### config.mk
export PLATFORM = asap7
export DESIGN_NAME = alu_arbiter
export DESIGN_NICKNAME = d
export VERILOG_FILES = /design/src/rtl/alu_arbiter.sv
export SDC_FILE = /design/constraint.sdc
export NUM_CORES = 1
export LEC_CHECK = 0
export ABC_CLOCK_PERIOD_IN_PS = 590
export BUFFER_PORTS_ARGS = -buffer_cell BUFx4_ASAP7_75t_R
export CELL_PAD_IN_SITES_DETAIL_PLACEMENT = 2
export CELL_PAD_IN_SITES_GLOBAL_PLACEMENT = 2
export CORE_MARGIN = 1
export CORE_UTILIZATION = 35
export CORNER = BC
export CTS_BUF_LIST = BUFx4_ASAP7_75t_R BUFx8_ASAP7_75t_R
export DETAILED_ROUTE_END_ITERATION = 10
export GPL_TIMING_DRIVEN = 0
export PLACE_DENSITY = 0.92
export SLEW_MARGIN = 20
export SYNTH_ARGS = -nofsm -noshare
export SYNTH_HDL_FRONTEND = slang
export SYNTH_SLANG_ARGS = --single-unit
### constraint.sdc
# times in ps, capacitances in fF
create_clock -name clk -period 590 [get_ports clk]
set_clock_uncertainty 15 [all_clocks]
set_input_delay 88.5 -clock clk [delete_from_list [all_inputs] [get_ports clk]]
set_output_delay 88.5 -clock clk [all_outputs]
set_load 0.5 [all_outputs]
### src/rtl/alu_arbiter.sv
// Round-robin arbiter that shares one RV32 ALU between NUM_REQ requesters and returns a tagged,
// one-deep registered response. Define ALU_ARB_LOCK_EN to add per-requester locking (req_lock).
module alu_arbiter #(
    parameter int NUM_REQ = 2,
    parameter int ID_W    = (NUM_REQ > 1) ? $clog2(NUM_REQ) : 1
) (
    input  logic                  clk,
    input  logic                  rst,
    input  logic [NUM_REQ-1:0]    req_valid,
    output logic [NUM_REQ-1:0]    req_ready,
    input  logic [NUM_REQ*32-1:0] req_a,
    input  logic [NUM_REQ*32-1:0] req_b,
    input  logic [NUM_REQ*4-1:0]  req_ctrl,
`ifdef ALU_ARB_LOCK_EN
    input  logic [NUM_REQ-1:0]    req_lock,
`endif
    output logic                  rsp_valid,
    input  logic                  rsp_ready,
    output logic [31:0]           rsp_result,
    output logic                  rsp_zero,
    output logic [ID_W-1:0]       rsp_id
);

    localparam logic [3:0] ALU_ADD  = 4'h0;
    localparam logic [3:0] ALU_SUB  = 4'h1;
    localparam logic [3:0] ALU_AND  = 4'h2;
    localparam logic [3:0] ALU_OR   = 4'h3;
    localparam logic [3:0] ALU_XOR  = 4'h4;
    localparam logic [3:0] ALU_SLL  = 4'h5;
    localparam logic [3:0] ALU_SRL  = 4'h6;
    localparam logic [3:0] ALU_SRA  = 4'h7;
    localparam logic [3:0] ALU_SLT  = 4'h8;
    localparam logic [3:0] ALU_SLTU = 4'h9;
    localparam logic [3:0] ALU_BEQ  = 4'hA;
    localparam logic [3:0] ALU_BNE  = 4'hB;
    localparam logic [3:0] ALU_BLT  = 4'hC;
    localparam logic [3:0] ALU_BGE  = 4'hD;
    localparam logic [3:0] ALU_BLTU = 4'hE;

    // Branch codes produce a-b as result and the branch-taken condition as zero.
    function automatic logic [32:0] alu_eval(input logic [31:0] a, input logic [31:0] b,
                                             input logic [3:0] ctrl);
        logic signed [31:0] sa;
        logic signed [31:0] sb;
        logic [31:0]        res;
        logic               zero;
        logic               is_br;
        sa    = a;
        sb    = b;
        res   = '0;
        zero  = 1'b0;
        is_br = 1'b0;
        case (ctrl)
            ALU_ADD:  res = a + b;
            ALU_SUB:  res = a - b;
            ALU_AND:  res = a & b;
            ALU_OR:   res = a | b;
            ALU_XOR:  res = a ^ b;
            ALU_SLL:  res = a << b[4:0];
            ALU_SRL:  res = a >> b[4:0];
            ALU_SRA:  res = sa >>> b[4:0];
            ALU_SLT:  res = {31'd0, sa < sb};
            ALU_SLTU: res = {31'd0, a < b};
            ALU_BEQ:  begin res = a - b; zero = (a == b);  is_br = 1'b1; end
            ALU_BNE:  begin res = a - b; zero = (a != b);  is_br = 1'b1; end
            ALU_BLT:  begin res = a - b; zero = (sa < sb); is_br = 1'b1; end
            ALU_BGE:  begin res = a - b; zero = (sa >= sb); is_br = 1'b1; end
            ALU_BLTU: begin res = a - b; zero = (a < b);   is_br = 1'b1; end
            default:  res = '0;
        endcase
        if (!is_br) begin
            zero = (res == 32'd0);
        end
        return {zero, res};
    endfunction

    function automatic logic [ID_W-1:0] next_ptr(input logic [ID_W-1:0] p);
        if (int'(p) >= NUM_REQ - 1) begin
            return '0;
        end
        return p + ID_W'(1);
    endfunction

    // Returns {found, index} of the first valid requester at or after start, wrapping.
    function automatic logic [ID_W:0] rr_pick(input logic [NUM_REQ-1:0] v,
                                              input logic [ID_W-1:0] start);
        logic [ID_W:0] pick;
        int            idx;
        pick = {1'b0, start};
        for (int k = 0; k < NUM_REQ; k++) begin
            idx = int'(start) + k;
            if (idx >= NUM_REQ) begin
                idx = idx - NUM_REQ;
            end
            if (!pick[ID_W] && v[idx]) begin
                pick = {1'b1, ID_W'(idx)};
            end
        end
        return pick;
    endfunction

    logic              rsp_valid_q,  rsp_valid_d;
    logic [31:0]       rsp_result_q, rsp_result_d;
    logic              rsp_zero_q,   rsp_zero_d;
    logic [ID_W-1:0]   rsp_id_q,     rsp_id_d;
    logic [ID_W-1:0]   rr_ptr_q,     rr_ptr_d;
`ifdef ALU_ARB_LOCK_EN
    logic              lock_q,       lock_d;
`endif

    logic [ID_W:0]     pick;
    logic              win_found;
    logic [ID_W-1:0]   win_id;
    logic              can_accept;
    logic              xfer;
    logic [31:0]       alu_a;
    logic [31:0]       alu_b;
    logic [3:0]        alu_ctrl;
    logic [31:0]       alu_result;
    logic              alu_zero;

    // While locked only the owner (held in rr_ptr) is eligible.
    always_comb begin
        pick = rr_pick(req_valid, rr_ptr_q);
`ifdef ALU_ARB_LOCK_EN
        if (lock_q) begin
            pick = {req_valid[rr_ptr_q], rr_ptr_q};
        end
`endif
        win_found = pick[ID_W];
        win_id    = pick[ID_W-1:0];
    end

    assign can_accept = !rsp_valid_q || rsp_ready;
    assign xfer       = win_found && can_accept && !rst;

    always_comb begin
        req_ready = '0;
        if (xfer) begin
            req_ready[win_id] = 1'b1;
        end
    end

    // With no winner, win_id equals rr_ptr, so the mux idles on that requester.
    assign alu_a    = req_a[32*int'(win_id) +: 32];
    assign alu_b    = req_b[32*int'(win_id) +: 32];
    assign alu_ctrl = req_ctrl[4*int'(win_id) +: 4];
    assign {alu_zero, alu_result} = alu_eval(alu_a, alu_b, alu_ctrl);

    always_comb begin
        rsp_valid_d  = rsp_valid_q;
        rsp_result_d = rsp_result_q;
        rsp_zero_d   = rsp_zero_q;
        rsp_id_d     = rsp_id_q;
        rr_ptr_d     = rr_ptr_q;
`ifdef ALU_ARB_LOCK_EN
        lock_d       = lock_q;
`endif
        if (xfer) begin
            rsp_valid_d  = 1'b1;
            rsp_result_d = alu_result;
            rsp_zero_d   = alu_zero;
            rsp_id_d     = win_id;
            rr_ptr_d     = next_ptr(win_id);
        end else if (rsp_ready) begin
            rsp_valid_d  = 1'b0;
        end
`ifdef ALU_ARB_LOCK_EN
        // Locking pins rr_ptr on the owner; an idle, unlocking owner releases it.
        if (xfer && req_lock[win_id]) begin
            lock_d   = 1'b1;
            rr_ptr_d = win_id;
        end else if (xfer) begin
            lock_d   = 1'b0;
        end else if (lock_q && !req_valid[rr_ptr_q] && !req_lock[rr_ptr_q]) begin
            lock_d   = 1'b0;
            rr_ptr_d = next_ptr(rr_ptr_q);
        end
`endif
    end

    always_ff @(posedge clk or posedge rst) begin
        if (rst) begin
            rsp_valid_q  <= 1'b0;
            rsp_result_q <= '0;
            rsp_zero_q   <= 1'b0;
            rsp_id_q     <= '0;
            rr_ptr_q     <= '0;
`ifdef ALU_ARB_LOCK_EN
            lock_q       <= 1'b0;
`endif
        end else begin
            rsp_valid_q  <= rsp_valid_d;
            rsp_result_q <= rsp_result_d;
            rsp_zero_q   <= rsp_zero_d;
            rsp_id_q     <= rsp_id_d;
            rr_ptr_q     <= rr_ptr_d;
`ifdef ALU_ARB_LOCK_EN
            lock_q       <= lock_d;
`endif
        end
    end

    assign rsp_valid  = rsp_valid_q;
    assign rsp_result = rsp_result_q;
    assign rsp_zero   = rsp_zero_q;
    assign rsp_id     = rsp_id_q;

endmodule

### asap7_excerpts/config.mk
# Some lines of asap7/config.mk
# The design's config.mk overrides what is set with ?=.
export DONT_USE_CELLS          = *x1p*_ASAP7* *xp*_ASAP7*
export DONT_USE_CELLS          += SDF* ICG*
export IO_PLACER_H             ?= M4
export IO_PLACER_V             ?= M5
export MIN_ROUTING_LAYER       ?= M2
export MIN_CLK_ROUTING_LAYER   ?= M4
export MAX_ROUTING_LAYER       ?= M7
### asap7_excerpts/tech.lef
# Some lines of asap7/lef/asap7_tech_1x_201209.lef
LAYER M2
  TYPE ROUTING ;
  DIRECTION HORIZONTAL ;
  WIDTH 0.018 ;
  PITCH 0.045 0.036 ;
END M2
LAYER M3
  TYPE ROUTING ;
  DIRECTION VERTICAL ;
  PITCH 0.036 ;
  WIDTH 0.018 ;
END M3
LAYER M4
  TYPE ROUTING ;
  DIRECTION HORIZONTAL ;
  PITCH 0.048 ;
  WIDTH 0.024 ;
END M4
LAYER M5
  TYPE ROUTING ;
  DIRECTION VERTICAL ;
  PITCH 0.048 ;
  WIDTH 0.024 ;
END M5
LAYER M6
  TYPE ROUTING ;
  DIRECTION HORIZONTAL ;
  PITCH 0.064 ;
  WIDTH 0.032 ;
END M6
LAYER M7
  TYPE ROUTING ;
  DIRECTION VERTICAL ;
  PITCH 0.064 ;
  WIDTH 0.032 ;
  TYPE ROUTING ;
  DIRECTION VERTICAL ;
END M7
# Some lines of asap7/lef/asap7sc7p5t_28_R_1x_220121a.lef
SITE asap7sc7p5t
  CLASS CORE ;
  SIZE 0.054 BY 0.270 ;
END asap7sc7p5t
### asap7_excerpts/setRC.tcl
# Some lines of asap7/setRC.tcl
# Resistance in kohm and capacitance in fF, per um of wire. Final timing uses extracted values instead.
set_layer_rc -layer M2 -resistance 4.62311E-02 -capacitance 1.84542E-01
set_layer_rc -layer M3 -resistance 3.63251E-02 -capacitance 1.53955E-01
set_layer_rc -layer M4 -resistance 2.03083E-02 -capacitance 1.89434E-01
set_layer_rc -layer M5 -resistance 1.93005E-02 -capacitance 1.71593E-01
set_layer_rc -layer M6 -resistance 1.18619E-02 -capacitance 1.76146E-01
set_layer_rc -layer M7 -resistance 1.25311E-02 -capacitance 1.47030E-01
set_wire_rc -signal -resistance 3.23151E-02 -capacitance 1.73323E-01
set_wire_rc -clock -resistance 5.13971E-02 -capacitance 1.44549E-01
### asap7_excerpts/cells.lib
/* Parts of the Liberty data used for synthesis and timing (excerpt, values as in the source).
   Cells: for some kinds of gate, the type with the most total area after synthesis of run 1. It
   also covers part of the worst setup path after synthesis of run 1. Delay tables are given for
   some arcs of that path. Where several tables fit an arc's edges, the slowest sets its delay;
   tables that set no delay on this path are left out. The other tables are samples, cut to their
   first index points. All files have the units and conditions of the first. Other cells, attributes
   and tables are omitted. */
/* asap7/lib/NLDM/asap7sc7p5t_AO_RVT_FF_nldm_211120.lib.gz */
library (asap7sc7p5t_AO_RVT_FF_nldm_211120) {
  delay_model : table_lookup;
  capacitive_load_unit (1,ff);
  leakage_power_unit : "1pW";
  time_unit : "1ps";
  voltage_unit : "1V";
  nom_temperature : 0;
  nom_voltage : 0.77;
  operating_conditions (PVT_0P77V_0C) {
    process : 1;
    temperature : 0;
    voltage : 0.77;
  }
  lu_table_template (delay_template_7x7_x1) {
    variable_1 : input_net_transition;
    variable_2 : total_output_net_capacitance;
  }
  cell (AO21x1_ASAP7_75t_R) {
    area : 0.08748;
    leakage_power () {
      value : 82.0151;
    }
    pin (Y) {
      direction : output;
      function : "(A1 * A2) + (B)";
      max_capacitance : 46.08;
    }
    pin (A1) {
      direction : input;
      capacitance : 0.620008;
    }
    pin (A2) {
      direction : input;
      capacitance : 0.634173;
    }
    pin (B) {
      direction : input;
      capacitance : 0.634463;
    }
  }
  cell (AOI221x1_ASAP7_75t_R) {
    area : 0.20412;
    pin (Y) {
      direction : output;
      function : "(!A1 * !B1 * !C) + (!A1 * !B2 * !C) + (!A2 * !B1 * !C) + (!A2 * !B2 * !C)";
      max_capacitance : 46.08;
      timing () {
        related_pin : "A2";
        timing_sense : negative_unate;
        timing_type : combinational;
        when : "(A1 * !B1 * !B2 * !C)";
        cell_fall (delay_template_7x7_x1) {
          index_1 ("5, 10, 20, 40, 80, 160, 320");
          index_2 ("0.72, 1.44, 2.88, 5.76, 11.52, 23.04, 46.08");
          values ( \
            "12.3155, 15.4108, 21.4009, 33.0868, 56.2193, 102.223, 194.028", \
            "13.2107, 16.335, 22.3587, 34.0506, 57.1875, 103.159, 194.982", \
            "15.1017, 18.2836, 24.2842, 35.9946, 59.1738, 105.076, 196.934", \
            "18.2242, 21.7188, 28.1832, 40.0908, 63.2839, 109.135, 200.872", \
            "23.0072, 27.1347, 34.2475, 47.6265, 71.513, 117.441, 209.146", \
            "30.0166, 35.0133, 43.7775, 59.2991, 86.0652, 134.008, 225.562", \
            "39.9972, 46.2588, 57.3312, 76.2719, 108.439, 161.389, 257.604" \
          );
        }
      }
    }
    pin (A1) {
      direction : input;
      capacitance : 0.975663;
    }
    pin (A2) {
      direction : input;
      capacitance : 0.929709;
    }
    pin (B1) {
      direction : input;
      capacitance : 0.978058;
    }
    pin (B2) {
      direction : input;
      capacitance : 0.937198;
    }
    pin (C) {
      direction : input;
      capacitance : 0.953341;
    }
  }
}
/* asap7/lib/NLDM/asap7sc7p5t_INVBUF_RVT_FF_nldm_220122.lib.gz */
library (asap7sc7p5t_INVBUF_RVT_FF_nldm_211120) {
  lu_table_template (delay_template_7x7_x1) {
    variable_1 : input_net_transition;
    variable_2 : total_output_net_capacitance;
  }
  cell (BUFx2_ASAP7_75t_R) {
    area : 0.0729;
    pin (Y) {
      direction : output;
      function : "A";
      max_capacitance : 92.16;
      timing () {
        related_pin : "A";
        timing_sense : positive_unate;
        timing_type : combinational;
        cell_rise (delay_template_7x7_x1) {
          index_1 ("5, 10, 20, 40, 80, 160, 320");
          index_2 ("1.44, 2.88, 5.76, 11.52, 23.04, 46.08, 92.16");
          values ( \
            "12.833, 15.1458, 19.2469, 27.0069, 42.2618, 72.6543, 133.354", \
            "14.375, 16.6819, 20.7855, 28.5441, 43.7948, 74.1835, 134.892", \
            "17.1077, 19.4002, 23.4934, 31.2509, 46.5124, 76.8973, 137.61", \
            "20.8177, 23.184, 27.2907, 35.1222, 50.3904, 80.7705, 141.482", \
            "25.6039, 28.1015, 32.3042, 40.0777, 55.4388, 85.8452, 146.558", \
            "31.6728, 34.398, 38.8072, 46.5747, 61.8341, 92.0182, 152.527", \
            "38.4882, 41.6179, 46.4592, 54.3858, 69.8277, 100.137, 160.306" \
          );
        }
      }
    }
    pin (A) {
      direction : input;
      capacitance : 0.577042;
    }
  }
}
/* asap7/lib/NLDM/asap7sc7p5t_OA_RVT_FF_nldm_211120.lib.gz */
library (asap7sc7p5t_OA_RVT_FF_nldm_211120) {
  lu_table_template (delay_template_7x7_x1) {
    variable_1 : input_net_transition;
    variable_2 : total_output_net_capacitance;
  }
  cell (OA211x2_ASAP7_75t_R) {
    area : 0.11664;
    leakage_power () {
      value : 109.87;
    }
    pin (Y) {
      direction : output;
      function : "(A1 * B * C) + (A2 * B * C)";
      max_capacitance : 92.16;
    }
    pin (A1) {
      direction : input;
      capacitance : 0.541166;
    }
    pin (A2) {
      direction : input;
      capacitance : 0.570419;
    }
    pin (B) {
      direction : input;
      capacitance : 0.437017;
    }
    pin (C) {
      direction : input;
      capacitance : 0.447261;
    }
  }
  cell (OA31x2_ASAP7_75t_R) {
    area : 0.2187;
    pin (Y) {
      direction : output;
      function : "(A1 * B1) + (A2 * B1) + (A3 * B1)";
      max_capacitance : 92.16;
      timing () {
        related_pin : "B1";
        timing_sense : positive_unate;
        timing_type : combinational;
        when : "(A1 * !A2 * !A3)";
        cell_rise (delay_template_7x7_x1) {
          index_1 ("5, 10, 20, 40, 80, 160, 320");
          index_2 ("1.44, 2.88, 5.76, 11.52, 23.04, 46.08, 92.16");
          values ( \
            "21.1732, 23.9734, 28.6372, 36.8677, 52.3754, 82.9106, 143.769", \
            "22.1889, 24.9724, 29.6398, 37.8646, 53.389, 83.9265, 144.787", \
            "24.14, 26.9231, 31.5697, 39.7999, 55.3091, 85.8417, 146.699", \
            "27.4913, 30.3226, 35.0214, 43.2671, 58.7556, 89.3199, 150.182", \
            "32.5145, 35.4363, 40.1835, 48.5092, 64.1381, 94.7902, 155.6", \
            "39.0744, 42.1558, 47.0761, 55.4697, 71.1011, 101.721, 162.938", \
            "46.1471, 49.5846, 54.809, 63.4567, 79.2549, 109.869, 170.836" \
          );
        }
      }
    }
    pin (A1) {
      direction : input;
      capacitance : 0.976859;
    }
    pin (A2) {
      direction : input;
      capacitance : 0.981166;
    }
    pin (A3) {
      direction : input;
      capacitance : 1.15869;
    }
    pin (B1) {
      direction : input;
      capacitance : 0.556164;
    }
  }
}
/* asap7/lib/NLDM/asap7sc7p5t_SIMPLE_RVT_FF_nldm_211120.lib.gz */
library (asap7sc7p5t_SIMPLE_RVT_FF_nldm_250407) {
  power_lut_template (power_template_7x7) {
    variable_1 : input_transition_time;
    variable_2 : total_output_net_capacitance;
  }
  cell (AND2x2_ASAP7_75t_R) {
    area : 0.08748;
    cell_leakage_power : 91.3895;
    leakage_power () {
      value : 91.3895;
    }
    pin (Y) {
      direction : output;
      function : "(A * B)";
      max_capacitance : 92.16;
      internal_power () {
        related_pin : "B";
        rise_power (power_template_7x7) {
          index_1 ("5, 10, 20");
          index_2 ("1.44, 2.88");
          values ( \
            "0.577474, 0.596758", \
            "0.568742, 0.585598", \
            "0.557753, 0.568179" \
          );
        }
      }
    }
    pin (A) {
      direction : input;
      capacitance : 0.565527;
    }
    pin (B) {
      direction : input;
      capacitance : 0.577011;
    }
  }
  cell (NAND2x1_ASAP7_75t_R) {
    area : 0.08748;
    cell_leakage_power : 73.0228;
    leakage_power () {
      value : 73.0228;
    }
    pin (Y) {
      direction : output;
      function : "(!A) + (!B)";
      max_capacitance : 46.08;
    }
    pin (A) {
      direction : input;
      capacitance : 1.07898;
    }
    pin (B) {
      direction : input;
      capacitance : 1.08055;
    }
  }
}
Yosys cells after proc, flatten, opt, wreduce, memory -nomap -nowiden

Cells that the tools add are included.

Register bits after elaboration: 36
Input bits: 141
Output and inout bits: 37
Logic and storage cells: 82

Add/subtract/negate cells: 6
Order comparisons: 10
Equality and inequality tests: 16
Shifts and indexed selects: 6
Mux-type cells: 23
Bitwise logic cells: 3
Reductions and logical operators: 13

Operators by type and width:

| cell                | number |
|---|---|
| $pmux 32 s10        | 1 |
| $shiftx 64x7->32    | 2 |
| $lt 32x3->1 const B | 2 |
| $lt 32x32->1        | 2 |
| $mux 32             | 2 |
| $add 32x32->32      | 1 |
| $and 32x32->32      | 1 |
| $eq 32x32->1        | 1 |
| $ge 32x32->1        | 1 |
| $logic_not 32->1    | 1 |
| $ne 32x32->1        | 1 |
| $or 32x32->32       | 1 |
| $shl 32x5->32       | 1 |
| $shr 32x5->32       | 1 |
| $sshr 32x5->32      | 1 |
| $sub 32x32->32      | 1 |
| $xor 32x32->32      | 1 |
| $eq 4x4->1 const B  | 7 |
| $eq 4x3->1 const B  | 4 |
| $mux 1              | 15 |
| $eq 4x2->1 const B  | 2 |
| $shiftx 8x4->4      | 1 |
| $mux 2              | 3 |
| $reduce_or 6->1     | 1 |
| other kinds (17)    | 23 |

Depth between registers and ports, before layout

Gate-level depths: netlist of run 1.

Depth after elaboration: 15
Mapped depth: 25
Gate-level depth less buffers: 21

Worst setup path before layout of run 1

OpenSTA, ideal clock, no wires.

Path type: input-to-reg
From: input req_valid[1]
To: register rsp_zero_q (netlist: rsp_zero)
Library setup time: 14.8 ps
Arrival time: 577.9 ps
Required time: 560.2 ps
Path slack: -17.7 ps
Stages: 23
Buffers on the path: 3
Cells stage by stage: BUFx6f > BUFx2 > BUFx3 > AO211x2 > AND4x1 > XNOR2x2 > AND4x1 > AO21x1 > AO32x1 > OA21x2 > AOI221x1 > MAJx2 > MAJx2 > FAx1 > INVx1 > AND5x1 > AO221x1 > AOI21x1 > OA211x2 > OA31x2 > AND5x1 > AND4x1 > AO32x2

Word-level cells in the longest chain between the ends: 13
Elaborated cells on any way between the ends: 50
Those cells by class: 2 x add/sub; 3 x order compare; 16 x eq/ne; 6 x shift; 12 x mux; 3 x bitwise; 8 x reduce/logical

Ends and longest elaborated chain:

| element                                                                | line | RTL |
|---|---|---|
| start, declared                                                        | 9    | `input logic [NUM_REQ-1:0] req_valid,` |
| $mux 1 (implied by the code) (3 in series)                             | 95   | `if (!pick[ID_W] && v[idx]) begin` |
| $mux 2                                                                 | 95   |  |
| $logic_not 1->1                                                        | 95   |  |
| $logic_and 1x1->1                                                      | 95   |  |
| $mux 2 *                                                               | 95   |  |
| parallel branches: the longest is 6 deep, another holds $add 32x32->32 | n/a  |  |
| end signal, assigned                                                   | 195  | `rsp_zero_q <= rsp_zero_d;` |
| end, declared                                                          | 104  | `logic rsp_zero_q, rsp_zero_d;` |

Mark *: on every way between the ends. The select of a mux whose other input is x is not followed.
A chain may end at the register's enable or synchronous reset.

Worst setup path in the final report of run 1

From: input req_valid[0]
To: register rsp_zero_q (netlist: rsp_zero)

The elaborated chain is that of the path after synthesis.

The excerpt's cells in the synthesized netlist of run 1

Instances and area:

| cell             | number | area (um^2) |
|---|---|---|
| AND2x2           | 189    | 16.534 |
| OA211x2          | 136    | 15.863 |
| AO21x1           | 177    | 15.484 |
| NAND2x1          | 174    | 15.222 |
| BUFx2            | 149    | 10.862 |
| AOI221x1         | 17     | 3.470 |
| OA31x2           | 5      | 1.094 |
| other types (45) | 1286   | 153.936 |
| all cells        | 2133   | 232.464 |

Slew, load and delay along the worst setup path after synthesis of run 1

OpenSTA, ideal clock, no wires.

Path type: input-to-reg
Arrival at the input port: 88.5 ps

Arcs:

| cell     | timing arc | transitions | input slew (ps) | load capacitance (fF) | cell delay (ps) |
|---|---|---|---|---|---|
| BUFx6f   | A->Y       | rise->rise  | 0.0             | 7.96                  | 12.4 |
| BUFx2    | A->Y       | rise->rise  | 11.3            | 7.24                  | 23.1 |
| BUFx3    | A->Y       | rise->rise  | 24.3            | 6.65                  | 22.0 |
| AO211x2  | A1->Y      | rise->rise  | 16.7            | 0.61                  | 22.4 |
| AND4x1   | C->Y       | rise->rise  | 7.2             | 4.59                  | 34.3 |
| XNOR2x2  | A->Y       | rise->rise  | 32.6            | 3.46                  | 28.8 |
| AND4x1   | C->Y       | rise->rise  | 15.1            | 1.57                  | 26.0 |
| AO21x1   | A2->Y      | rise->rise  | 15.6            | 3.51                  | 23.0 |
| AO32x1   | B2->Y      | rise->rise  | 23.8            | 1.79                  | 23.8 |
| OA21x2   | A1->Y      | rise->rise  | 16.3            | 2.17                  | 20.3 |
| AOI221x1 | A2->Y      | rise->fall  | 10.9            | 2.00                  | 18.8 |
| MAJx2    | C->Y       | fall->fall  | 29.5            | 1.08                  | 24.5 |
| MAJx2    | C->Y       | fall->fall  | 8.0             | 2.24                  | 21.7 |
| FAx1     | B->CON     | fall->rise  | 10.9            | 1.76                  | 22.2 |
| INVx1    | A->Y       | rise->fall  | 37.6            | 0.57                  | 8.4 |
| AND5x1   | A->Y       | fall->fall  | 10.6            | 0.53                  | 15.1 |
| AO221x1  | C->Y       | fall->fall  | 6.3             | 1.24                  | 23.1 |
| AOI21x1  | B->Y       | fall->rise  | 11.5            | 0.45                  | 8.6 |
| OA211x2  | C->Y       | rise->rise  | 10.2            | 0.56                  | 19.2 |
| OA31x2   | B1->Y      | rise->rise  | 7.6             | 1.60                  | 22.0 |
| AND5x1   | C->Y       | rise->rise  | 10.3            | 0.61                  | 28.7 |
| AND4x1   | B->Y       | rise->rise  | 11.7            | 0.52                  | 20.8 |
| AO32x2   | A3->Y      | rise->rise  | 9.2             | 0.62                  | 20.0 |

Arrival time: 577.9 ps
Required time: 560.2 ps
Path slack: -17.7 ps

==> results of run 1 <==
-- cell usage after synthesis (47+ instances only) --
cell,instances,share of area
AND4x1_ASAP7_75t_R,47,0.021
AND2x2_ASAP7_75t_R,189,0.071
INVx1_ASAP7_75t_R,133,0.025
OR3x1_ASAP7_75t_R,128,0.048
AO211x2_ASAP7_75t_R,57,0.057
NOR2x1_ASAP7_75t_R,59,0.022
AO21x1_ASAP7_75t_R,177,0.067
MAJx2_ASAP7_75t_R,58,0.033
AOI21x1_ASAP7_75t_R,52,0.026
BUFx2_ASAP7_75t_R,149,0.047
OA211x2_ASAP7_75t_R,136,0.068
AND3x1_ASAP7_75t_R,146,0.055
OA21x2_ASAP7_75t_R,96,0.042
NAND2x1_ASAP7_75t_R,174,0.065
-- cell families after synthesis --
group	share of synthesized area
other	0.0001882
AND/OR/NAND/NOR	0.3374
XOR/XNOR	0.04353
buffers and inverters	0.09050
adder cells (fa/ha/maj)	0.03537
AO/OA/AOI/OAI	0.4343
flip-flops	0.05871
-- flip-flops by register name, indices dropped and copies added (netlist names) --
register and cells:
rr_ptr_q 1, rsp_id 1, rsp_result 32, rsp_valid 1
rsp_zero 1
-- critical path: stages --
cell and delay (ps):
BUFx4_ASAP7_75t_R 19, BUFx6f_ASAP7_75t_R 16, BUFx6f_ASAP7_75t_R 18, BUFx4f_ASAP7_75t_R 22, OA211x2_ASAP7_75t_R 27, AOI211x1_ASAP7_75t_R 28
XNOR2x2_ASAP7_75t_R 39, AND4x1_ASAP7_75t_R 30, AO21x1_ASAP7_75t_R 16, OA21x2_ASAP7_75t_R 21, AOI221x1_ASAP7_75t_R 27, MAJx2_ASAP7_75t_R 30
MAJx2_ASAP7_75t_R 22, FAx1_ASAP7_75t_R 21, INVx1_ASAP7_75t_R 14, AND5x1_ASAP7_75t_R 18, AO221x1_ASAP7_75t_R 25, AOI21x1_ASAP7_75t_R 9
OA211x2_ASAP7_75t_R 21, OA31x2_ASAP7_75t_R 24, AND5x2_ASAP7_75t_R 24, AND4x1_ASAP7_75t_R 21, AO32x2_ASAP7_75t_R 20
-- worst max path at each step --
stage	slack, ps	to	start	cells past startpoint
global placement	-75	rsp_zero$_DFFE_PP0P_	req_valid[0]	23
finish	-19	rsp_zero$_DFFE_PP0P_	req_valid[0]	23
global route	-21	rsp_zero$_DFFE_PP0P_	rr_ptr_q$_DFFE_PP0P_	23
floorplan	0.3	rsp_zero$_DFFE_PP0P_	req_valid[1]	22
detailed placement	-80	rsp_zero$_DFFE_PP0P_	req_valid[0]	23
CTS	0.05	rsp_zero$_DFFE_PP0P_	req_valid[0]	22
-- repair_timing --
| action | CTS | global route |
|---|---|---|
| cloned | 3 | 0 |
| setup buffers | 68 | 27 |
| resized for setup | 61 | 23 |
| setup endpoints to repair | 2 | 2 |
| pin swaps | 52 | 20 |
-- stage by stage --
stage	cell area, um^2	setup TNS (ps)	util	total power (W)
final	271.1	-25.47	0.4111	0.002467
after global routing	271.1	-27.58	0.4111	0.002489
after CTS	267.9	0	0.4063	0.002340
after detailed placement	260.1	-152.9	0.3945	0.002184
after global placement	260.1	-120.2	0.3945	0.002150
after floorplan	235.2	0	-	0.001754
-- where the power goes --
| group | total [W] | internal, W | switching (W) |
|---|---|---|---|
| registers | 0.000168 | 0.000152 | 0.0000159 |
| logic | 0.00222 | 0.000992 | 0.00122 |
| clock network | 0.0000834 | 0.0000538 | 0.0000296 |
-- layout make-up --
| cell class | count | area [um^2] | share of cell area |
|---|---|---|---|
| flip-flops and latches | 36 | 13.65 | 0.05034 |
| clock buffers | 8 | 1.254 | 0.004626 |
| repair buffers | 273 | 26.51 | 0.09778 |
| tie cells | 36 | 1.575 | 0.005809 |
| plain buffers | 175 | 16.61 | 0.06126 |
| inverters | 137 | 6.211 | 0.02291 |
| well taps | 238 | 6.940 | 0.02560 |
| multi-input cells | 1768 | 198.3 | 0.7317 |
-- layer usage --
layer  vias to the layer above  track usage
M1                        8577            -
M2                       14610       0.3640
M3                        3379       0.3523
M4                         587      0.06398
M5                          32      0.07585
M6                          12     0.001771
M7                           -     0.002832
==> metrics, run 1 <==
result of the run=finished with violations; failing checks=setup timing; IO Pins=178; number of antenna-violating nets in the routed design=0; die area=771.2 um^2; Clock Pin Slew Worst Setup and Hold Paths=11 ps; vias in the first global route=23670; detailed-routing iteration count for the pre-antenna-repair pass=5; Arrival @ worst endpoint=616 ps; final weighted congestion of routability-driven global placement=0.7084; depth of the worst hold-timing path=1; Post-Syn Area per Cell=0.1090 um^2; synthesis-stage register bit count=36; final critical-path required period=609.2 ps; gr ovfl total=0; beginning of the worst hold path=rsp_result[26]$_DFFE_PP0P_; Die Y=27.77 um; latest clock arrival within the worst-skew pair=36 ps; area of the mapped netlist=232.5 um^2; warnings from Yosys=1; maximum level of the CTS H-tree=2; placed wire-length estimate=9095 um; Top FF cell, synth=DFFASRHQNx1_ASAP7_75t_R; cells after synthesis=2133; worst ir drop on vdd=2.060 mV; Core Footprint=659.3 um^2; cell area power density=9101 nW/um^2; required time reported for the critical path endpoint=597 ps; reg2reg end=rsp_zero$_DFFE_PP0P_; Final Hold Violating Endpoints=0; overall global routing resource usage=0.1757; count of buffers inserted at the top-level ports=176; top routing layer in use=M7; ys async rst share=1.000; Cell Count, Final, Fillers Out=2671; routed wire length on M4=2121 um; RSZ-0062 raised after global routing=true; Final nets=2576; worst hold endpoint=rsp_result[26]$_DFFE_PP0P_; Seq/Total Area, Yosys=0.05871; maximum number of pins on one net before global-route repair=38; library cells used by synthesis=52; minimum setup slack among reg-to-reg paths=-18 ps; fill cell total of the finished layout=4230; Fmax achieved=1641 MHz; WL M2=3514 um; initial core utilization=0.3526; Detail Route M3 WL=5771 um; post-route worst hold slack=24.91 ps; DRC marker count from the first detailed-route iteration=788; final clock period utilization by the worst path=1.033; Setup crit end kind=register; critical-path maximum fanout=10; worst setup slack after placement=-79.69 ps; CP startpoint kind=input pin; synthesis-to-layout area growth=16.61%; max-slew violation count=0; wire per inst=4.635 um; antenna diode instance count=0; maximum clock insertion buffer count=2; Final setup viols=2; number of rows created at floorplan=95; Tightest Pin Transition=223.5 ps; r2r worst-path depth=22; most used cells in the layout excluding fill and tap cells=AND2x2_ASAP7_75t_R, BUFx4_ASAP7_75t_R, AO21x1_ASAP7_75t_R, NAND2x1_ASAP7_75t_R, AND3x1_ASAP7_75t_R; DRC viols=0; Sink Count=36; worst path setup slack after routing=-19.23 ps; first-pass GRT wire length=16200 um; drt total wl=12380 um; routed vias/inst=10.18; clock tree from TritonCTS=done; static power due to leakage=178.1 nW; R2R Path Start=rr_ptr_q$_DFFE_PP0P_; buffer type at the clock tree root=BUFx8_ASAP7_75t_R; via total after detailed routing=27200; placed insts=2582; most common cell after layout, fill and taps aside=AND2x2_ASAP7_75t_R; share of final-layout standard cells stronger than drive strength 1=0.4903; total CTS buffers=5; number of violations of the max-capacitance limit=0; horizontal die dimension=27.77 um; hold_buf cts=0; worst slew margin relative to its limit=0.3016; worst min-delay path class=register to register; crit path kind=input pin to register
(Power assumes the default switching activity.)
==> run 2: changes to the inputs <==
--- a/config.mk
+++ b/config.mk
@@ -15,7 +15,7 @@
 export CTS_BUF_LIST = BUFx4_ASAP7_75t_R BUFx8_ASAP7_75t_R
 export DETAILED_ROUTE_END_ITERATION = 10
 export GPL_TIMING_DRIVEN = 0
-export PLACE_DENSITY = 0.92
+export PLACE_DENSITY_LB_ADDON = 0.05
 export SLEW_MARGIN = 20
 export SYNTH_ARGS = -nofsm -noshare
 export SYNTH_HDL_FRONTEND = slang
==> metrics, run 2 (synthesis gave the netlist of run 1 again) <==
reg2reg end=rsp_zero$_DFFE_PP0P_; r2r worst-path depth=23 (+4.5%); Final setup viols=1 (-1); DRC viols=0 (unchanged); failing checks=setup timing; Arrival @ worst endpoint=611 ps (-5 ps); Sink Count=36 (unchanged); horizontal die dimension=27.77 um (unchanged); placed wire-length estimate=9676 um (+6.4%); Critical Path Start=rr_ptr_q$_DFFE_PP0P_; overall global routing resource usage=0.1765 (+0.0008557); DRC marker count from the first detailed-route iteration=550 (-30%); Final nets=2568 (-0.31%); worst path setup slack after routing=-11.66 ps (+7.577 ps); initial core utilization=0.3526 (unchanged); buffer type at the clock tree root=BUFx8_ASAP7_75t_R; depth of the worst hold-timing path=1 (unchanged); gr ovfl total=0 (unchanged); CP startpoint kind=register; Clock Pin Slew Worst Setup and Hold Paths=12 ps (+2 ps); final clock period utilization by the worst path=1.020 (-0.01284); Final Util=0.4092 (-0.001924); required time reported for the critical path endpoint=599 ps (+2 ps); final critical-path required period=601.7 ps (-7.577 ps); max-slew violation count=0 (unchanged); IO Pins=178 (unchanged); antenna diode instance count=0 (unchanged); RSZ-0062 raised after global routing=true; worst slew margin relative to its limit=0.2791 (-0.02244); number of flip-flops in the largest register=32 (unchanged); number of rows created at floorplan=95 (unchanged); Detail Route M3 WL=5623 um (-2.6%); final weighted congestion of routability-driven global placement=0.6936 (-2.1%); most used cells in the layout excluding fill and tap cells=AND2x2_ASAP7_75t_R, BUFx4_ASAP7_75t_R, AO21x1_ASAP7_75t_R; number of violations of the max-capacitance limit=0 (unchanged); worst min-delay path class=register to register; WL M2=4197 um (+19%); Setup crit end kind=register; routed wire length on M4=1547 um (-27%); most common cell after layout, fill and taps aside=AND2x2_ASAP7_75t_R; latest clock arrival within the worst-skew pair=37 ps (about the same); die area=771.2 um^2 (unchanged); R2R Path Start=rr_ptr_q$_DFFE_PP0P_; post-route worst hold slack=24.99 ps (+0.08000 ps); Final Hold Violating Endpoints=0 (unchanged); maximum number of pins on one net before global-route repair=38 (unchanged); clock tree from TritonCTS=done; total CTS buffers=5 (unchanged); destination of the critical timing path=rsp_zero$_DFFE_PP0P_; Tightest Pin Transition=230.7 ps (+7.181 ps); number of antenna-violating nets in the routed design=0 (unchanged); wire per inst=4.436 um (-4.3%); static power due to leakage=177.0 nW (-0.63%); Cell Count, Final, Fillers Out=2663 (-0.30%); Die Y=27.77 um (unchanged); synthesis-to-layout area growth=16.06%; vias in the first global route=22340 (-5.6%); Core Footprint=659.3 um^2 (unchanged); via total after detailed routing=25620 (-5.8%); critical-path maximum fanout=10 (unchanged); crit path kind=register to register; maximum level of the CTS H-tree=2 (unchanged); count of buffers inserted at the top-level ports=176 (unchanged); share of final-layout standard cells stronger than drive strength 1=0.4878 (-0.002506); cell area power density=8959 nW/um^2 (-1.6%); first-pass GRT wire length=15940 um (-1.6%); drt total wl=11810 um (-4.6%); maximum clock insertion buffer count=2 (unchanged); result of the run=finished with violations; minimum setup slack among reg-to-reg paths=-12 ps (+6 ps); Fmax achieved=1662 MHz (+1.3%); detailed-routing iteration count for the pre-antenna-repair pass=4 (-1); worst ir drop on vdd=2.081 mV (+1.0%); placed insts=2582 (unchanged); routed vias/inst=9.620 (-5.5%)
==> run 2: changes by cell type in the layout (fill, tap and decap cells not counted), sizes merged <==
cell / change
BUF: -9
INV: +1
==> run 2: layout make-up <==
class / count / area (um^2)
tie cells: 36 / 1.575
repair buffers: 263 / 25.62
multi-input cells: 1768 / 198.1
inverters: 137 / 6.197
fillers: 4497 / 389.5
clock buffers: 7 / 1.225
flip-flops and latches: 36 / 13.65
well taps: 238 / 6.940
clock inverters: 1 / 0.07290
plain buffers: 177 / 16.45
==> run 2: worst min path at each step <==
stage	from	to	slack (ps)
2_1_floorplan	rsp_result[26]$_DFFE_PP0P_	rsp_result[26]$_DFFE_PP0P_	23
3_3_place_gp	rsp_result[2]$_DFFE_PP0P_	rsp_result[2]$_DFFE_PP0P_	25
3_5_place_dp	rsp_result[2]$_DFFE_PP0P_	rsp_result[2]$_DFFE_PP0P_	25
4_1_cts	rsp_result[2]$_DFFE_PP0P_	rsp_result[2]$_DFFE_PP0P_	26
5_1_grt	rsp_result[2]$_DFFE_PP0P_	rsp_result[2]$_DFFE_PP0P_	26
6_report	rsp_result[2]$_DFFE_PP0P_	rsp_result[2]$_DFFE_PP0P_	25
==> run 2: timing repair <==
item                                    in CTS  in global routing
pin swaps                                   53                  6
hold buffers                                 0                  0
hold endpoints to repair                     0                  0
gates resized for setup                     66                  4
endpoints found under the setup margin       3                  1
setup buffers                               72                 14
gates cloned                                 1                  0
==> run 2: where the power goes <==
part / leakage (nW) / total (W) / internal [W] / switching [W]
logic: 171 / 0.00216 / 0.000982 / 0.00118
registers: 4.42 / 0.000168 / 0.000152 / 0.0000161
clock network: 1.11 / 0.0000870 / 0.0000542 / 0.0000327
total: 177 / 0.00242 / 0.00119 / 0.00123
==> run 2: critical path, stage by stage, from the launching register on <==
cell and delay, ps:
DFFASRHQNx1_ASAP7_75t_R 50, BUFx6f_ASAP7_75t_R 20, INVx6_ASAP7_75t_R 13, MAJx3_ASAP7_75t_R 32, BUFx6f_ASAP7_75t_R 20, BUFx3_ASAP7_75t_R 15
AOI211x1_ASAP7_75t_R 26, XNOR2x2_ASAP7_75t_R 39, AND4x1_ASAP7_75t_R 29, AO21x1_ASAP7_75t_R 14, OA21x2_ASAP7_75t_R 20, AOI221x1_ASAP7_75t_R 27
MAJx2_ASAP7_75t_R 27, MAJx2_ASAP7_75t_R 22, FAx1_ASAP7_75t_R 21, INVx1_ASAP7_75t_R 10, AND5x1_ASAP7_75t_R 17, AO221x1_ASAP7_75t_R 24
AOI21x1_ASAP7_75t_R 9, OA211x2_ASAP7_75t_R 22, OA31x2_ASAP7_75t_R 24, AND5x1_ASAP7_75t_R 27, AND4x1_ASAP7_75t_R 21, AO32x2_ASAP7_75t_R 20
==> run 2: metal layers <==
metal | global-route usage | share of wire | vias to the layer above
M5 | 0.03982 | 0.037 | 10
M3 | 0.3616 | 0.48 | 2206
M4 | 0.05871 | 0.13 | 252
M1 | - | - | 8562
M6 | 0 | 0.00025 | 2
M2 | 0.3967 | 0.36 | 14590
M7 | 0 | 0.00025 | -
==> run 2: per-stage QoR <==
| stage | instance area, um^2 | setup TNS (ps) | power, W | worst slack (ps) |
|---|---|---|---|---|
| 2_1_floorplan | 235.2 | 0 | 0.001754 | 0.2593 |
| 4_1_cts | 268.5 | 0 | 0.002369 | 0.07672 |
| 6_report | 269.8 | -11.66 | 0.002417 | -11.66 |
| 5_1_grt | 269.8 | -15.15 | 0.002465 | -15.15 |
| 3_3_place_gp | 260.1 | -183.1 | 0.002192 | -83.59 |
| 3_5_place_dp | 260.1 | -197.6 | 0.002207 | -86.13 |
==> run 3: changes to the inputs <==
--- a/config.mk
+++ b/config.mk
@@ -5,12 +5,12 @@
 export SDC_FILE = /design/constraint.sdc
 export NUM_CORES = 1
 export LEC_CHECK = 0
-export ABC_CLOCK_PERIOD_IN_PS = 590
+export ABC_CLOCK_PERIOD_IN_PS = 649
 export BUFFER_PORTS_ARGS = -buffer_cell BUFx4_ASAP7_75t_R
 export CELL_PAD_IN_SITES_DETAIL_PLACEMENT = 2
 export CELL_PAD_IN_SITES_GLOBAL_PLACEMENT = 2
 export CORE_MARGIN = 1
-export CORE_UTILIZATION = 35
+export CORE_UTILIZATION = 39
 export CORNER = BC
 export CTS_BUF_LIST = BUFx4_ASAP7_75t_R BUFx8_ASAP7_75t_R
 export DETAILED_ROUTE_END_ITERATION = 10
==> constraint.sdc (replaced) <==
# times in ps, capacitances in fF
create_clock -name clk -period 649 [get_ports clk]
set_clock_uncertainty 15 [all_clocks]
set_input_delay 97.35 -clock clk [delete_from_list [all_inputs] [get_ports clk]]
set_output_delay 97.35 -clock clk [all_outputs]
set_load 0.5 [all_outputs]
==> metrics, run 3 (synthesis gave the netlist of run 1 again) <==
result of the run=finished, final reports clean; Die Y=26.41 um (-4.9%); buffer type at the clock tree root=BUFx8_ASAP7_75t_R; worst slew margin relative to its limit=0.2672 (-0.01190); placed inst area=257.2 um^2 (-1.1%); via total after detailed routing=25040 (-2.3%); vias in the first global route=21900 (-2.0%); Final nets=2524 (-1.7%); final weighted congestion of routability-driven global placement=0.6771 (-2.4%); Arrival @ worst endpoint=653 ps (+42 ps); Final Power=0.002124 W (-12%); Sink Count=36 (unchanged); GRT M3 Usage=0.3719 (+0.01032); Core Footprint=591.8 um^2 (-10%); die area=697.7 um^2 (-9.5%); first-pass GRT wire length=15280 um (-4.1%); worst ir drop on vdd=1.570 mV (-25%); maximum number of pins on one net before global-route repair=38 (unchanged); Tightest Pin Transition=234.5 ps (+3.807 ps); crit-path cells=BUFx4 -> BUFx3 -> BUFx3 -> BUFx2 -> AND3x1 -> AOI211x1 -> XNOR2x2 -> AND4x1 -> AO21x2 -> AO32x1 -> OA21x2 -> AOI221x1 -> MAJx2 -> MAJx2 -> FAx1 -> INVx1 -> AND5x1 -> AO221x1 -> AOI21x1 -> OA211x2 -> OA31x2 -> AND5x1 -> AND4x1 -> AO32x2; Fmax achieved=1547 MHz; final clock period utilization by the worst path=0.9961; maximum clock insertion buffer count=2 (unchanged); wire per inst=4.374 um (-1.4%); most congested layer reported by global routing=M2; Setup crit end kind=register; total CTS buffers=5 (unchanged); Final setup viols=0 (-1); routed wire length on M4=1654 um (+6.9%); final critical-path required period=646.5 ps; fill cell total of the finished layout=4121 (-8.4%); Final Hold Violating Endpoints=0 (unchanged); latest clock arrival within the worst-skew pair=37 ps (about the same); antenna diode instance count=0 (unchanged); count of buffering cells on the critical path with inverters included=5 (unchanged); Cell Count, Final, Fillers Out=2561 (-3.8%); final design area excluding fillers=261.4 um^2 (-3.1%); critical-path maximum fanout=10 (unchanged); CP startpoint kind=input pin; detailed-routing iteration count for the pre-antenna-repair pass=5 (+1); share of final-layout standard cells stronger than drive strength 1=0.4746 (-0.01324); Post-Route Setup TNS=0 ps (+11.66 ps); maximum level of the CTS H-tree=2 (unchanged); required time reported for the critical path endpoint=656 ps (+57 ps); routed vias/inst=9.777 (+1.6%); WL M2=3846 um (-8.4%); Top delay family on crit path=compound AO/OA/AOI/OAI gates; max-slew violation count=0 (unchanged); most common cell after layout, fill and taps aside=AND2x2_ASAP7_75t_R; crit path kind=input pin to register; overall global routing resource usage=0.1841 (+0.007564); IO Pins=178 (unchanged); number of rows created at floorplan=90 (-5.3%); number of antenna-violating nets in the routed design=0 (unchanged); synthesis-to-layout area growth=12.44%; DRC marker count from the first detailed-route iteration=737 (+34%); count of buffers inserted at the top-level ports=176 (unchanged); cell area power density=8126 nW/um^2 (-9.3%); initial core utilization=0.3928 (+0.04022); DRC viols=0 (unchanged); number of violations of the max-capacitance limit=0 (unchanged); M2 Resource Use GR=0.4148 (+0.01812); placed wire-length estimate=9375 um (-3.1%); clock tree from TritonCTS=done; number of flip-flops in the largest register=32 (unchanged); horizontal die dimension=26.41 um (-4.9%); Clock Pin Slew Worst Setup and Hold Paths=11 ps (about the same); Max stage delay on crit path=34 ps (-16 ps); most used cells in the layout excluding fill and tap cells=AND2x2_ASAP7_75t_R, BUFx4_ASAP7_75t_R, AO21x1_ASAP7_75t_R; gr ovfl total=0 (unchanged); placed insts=2524 (-2.2%); static power due to leakage=170.5 nW (-3.7%); worst min-delay path class=register to register; Detail Route M3 WL=5296 um (-5.8%); drt total wl=11200 um (-5.2%); M4 layer usage reported by global route=0.06681 (+0.008092); slowest cell on the critical path=XNOR2x2_ASAP7_75t_R
## run 3: cell types whose count changed in the layout (fill, tap and decap cells not counted), moves of 4 or more
cell,previous run,this run
BUFx12f_ASAP7_75t_R,4,0
BUFx6f_ASAP7_75t_R,25,5
BUFx2_ASAP7_75t_R,107,137
OR4x2_ASAP7_75t_R,8,2
BUFx4f_ASAP7_75t_R,14,7
BUFx3_ASAP7_75t_R,114,71
OR4x1_ASAP7_75t_R,35,41
## run 3: what timing repair did
| item | CTS | global route |
|---|---|---|
| gates cloned | 0 | 0 |
| endpoints found under the hold margin | 0 | 0 |
| endpoints found under the setup margin | 1 | 1 |
| hold buffers | 0 | 0 |
| setup buffers | 2 | 32 |
| gates resized for setup | 4 | 14 |
| pin swaps | 1 | 17 |
## run 3: through the flow
stage | worst slack (ps) | hold slack (ps) | util
floorplan | 32.44 | 23.08 | -
global placement | -43.52 | 24.52 | 0.4346
detailed placement | -48.42 | 24.92 | 0.4346
CTS | 0.1345 | 25.17 | 0.4370
global route | -0.5304 | 26.68 | 0.4417
finish | 2.546 | 24.90 | 0.4417
## run 3: power by group
part	leakage, nW	internal (W)	switching (W)	total (W)
logic	165	0.000849	0.00105	0.00189
clock network	1.07	0.0000489	0.0000281	0.0000770
registers	4.42	0.000138	0.0000147	0.000153
## run 3: path summary, 6_finish.rpt
kind                                            from                         end  slack, ps  depth (start not counted)
setup / recovery                        req_valid[0]        rsp_zero$_DFFE_PP0P_          3                         24
hold / removal             rsp_result[2]$_DFFE_PP0P_   rsp_result[2]$_DFFE_PP0P_         25                          1
setup reg to reg                rr_ptr_q$_DFFE_PP0P_        rsp_zero$_DFFE_PP0P_          9                         24
hold reg to reg            rsp_result[2]$_DFFE_PP0P_   rsp_result[2]$_DFFE_PP0P_         25                          1
max in group asynchronous                        rst   rsp_result[7]$_DFFE_PP0P_        473                          2
min in group asynchronous                        rst  rsp_result[23]$_DFFE_PP0P_        104                          2
## run 3: area by class of cell
type	count	area, um^2	share of cell area
tie cells	36	1.575	0.006024
flip-flops and latches	36	13.65	0.05221
well taps	180	5.249	0.02008
repair buffers	210	20.94	0.08010
clock buffers	8	1.254	0.004797
inverters	137	6.124	0.02343
plain buffers	186	14.77	0.05651
multi-input cells	1768	197.8	0.7568
## run 3: metal layers
layer,up-vias,part of all wire
M7,-,0
M6,0,0.00098
M5,4,0.035
M4,223,0.15
M3,2246,0.47
M2,14090,0.34
M1,8474,-
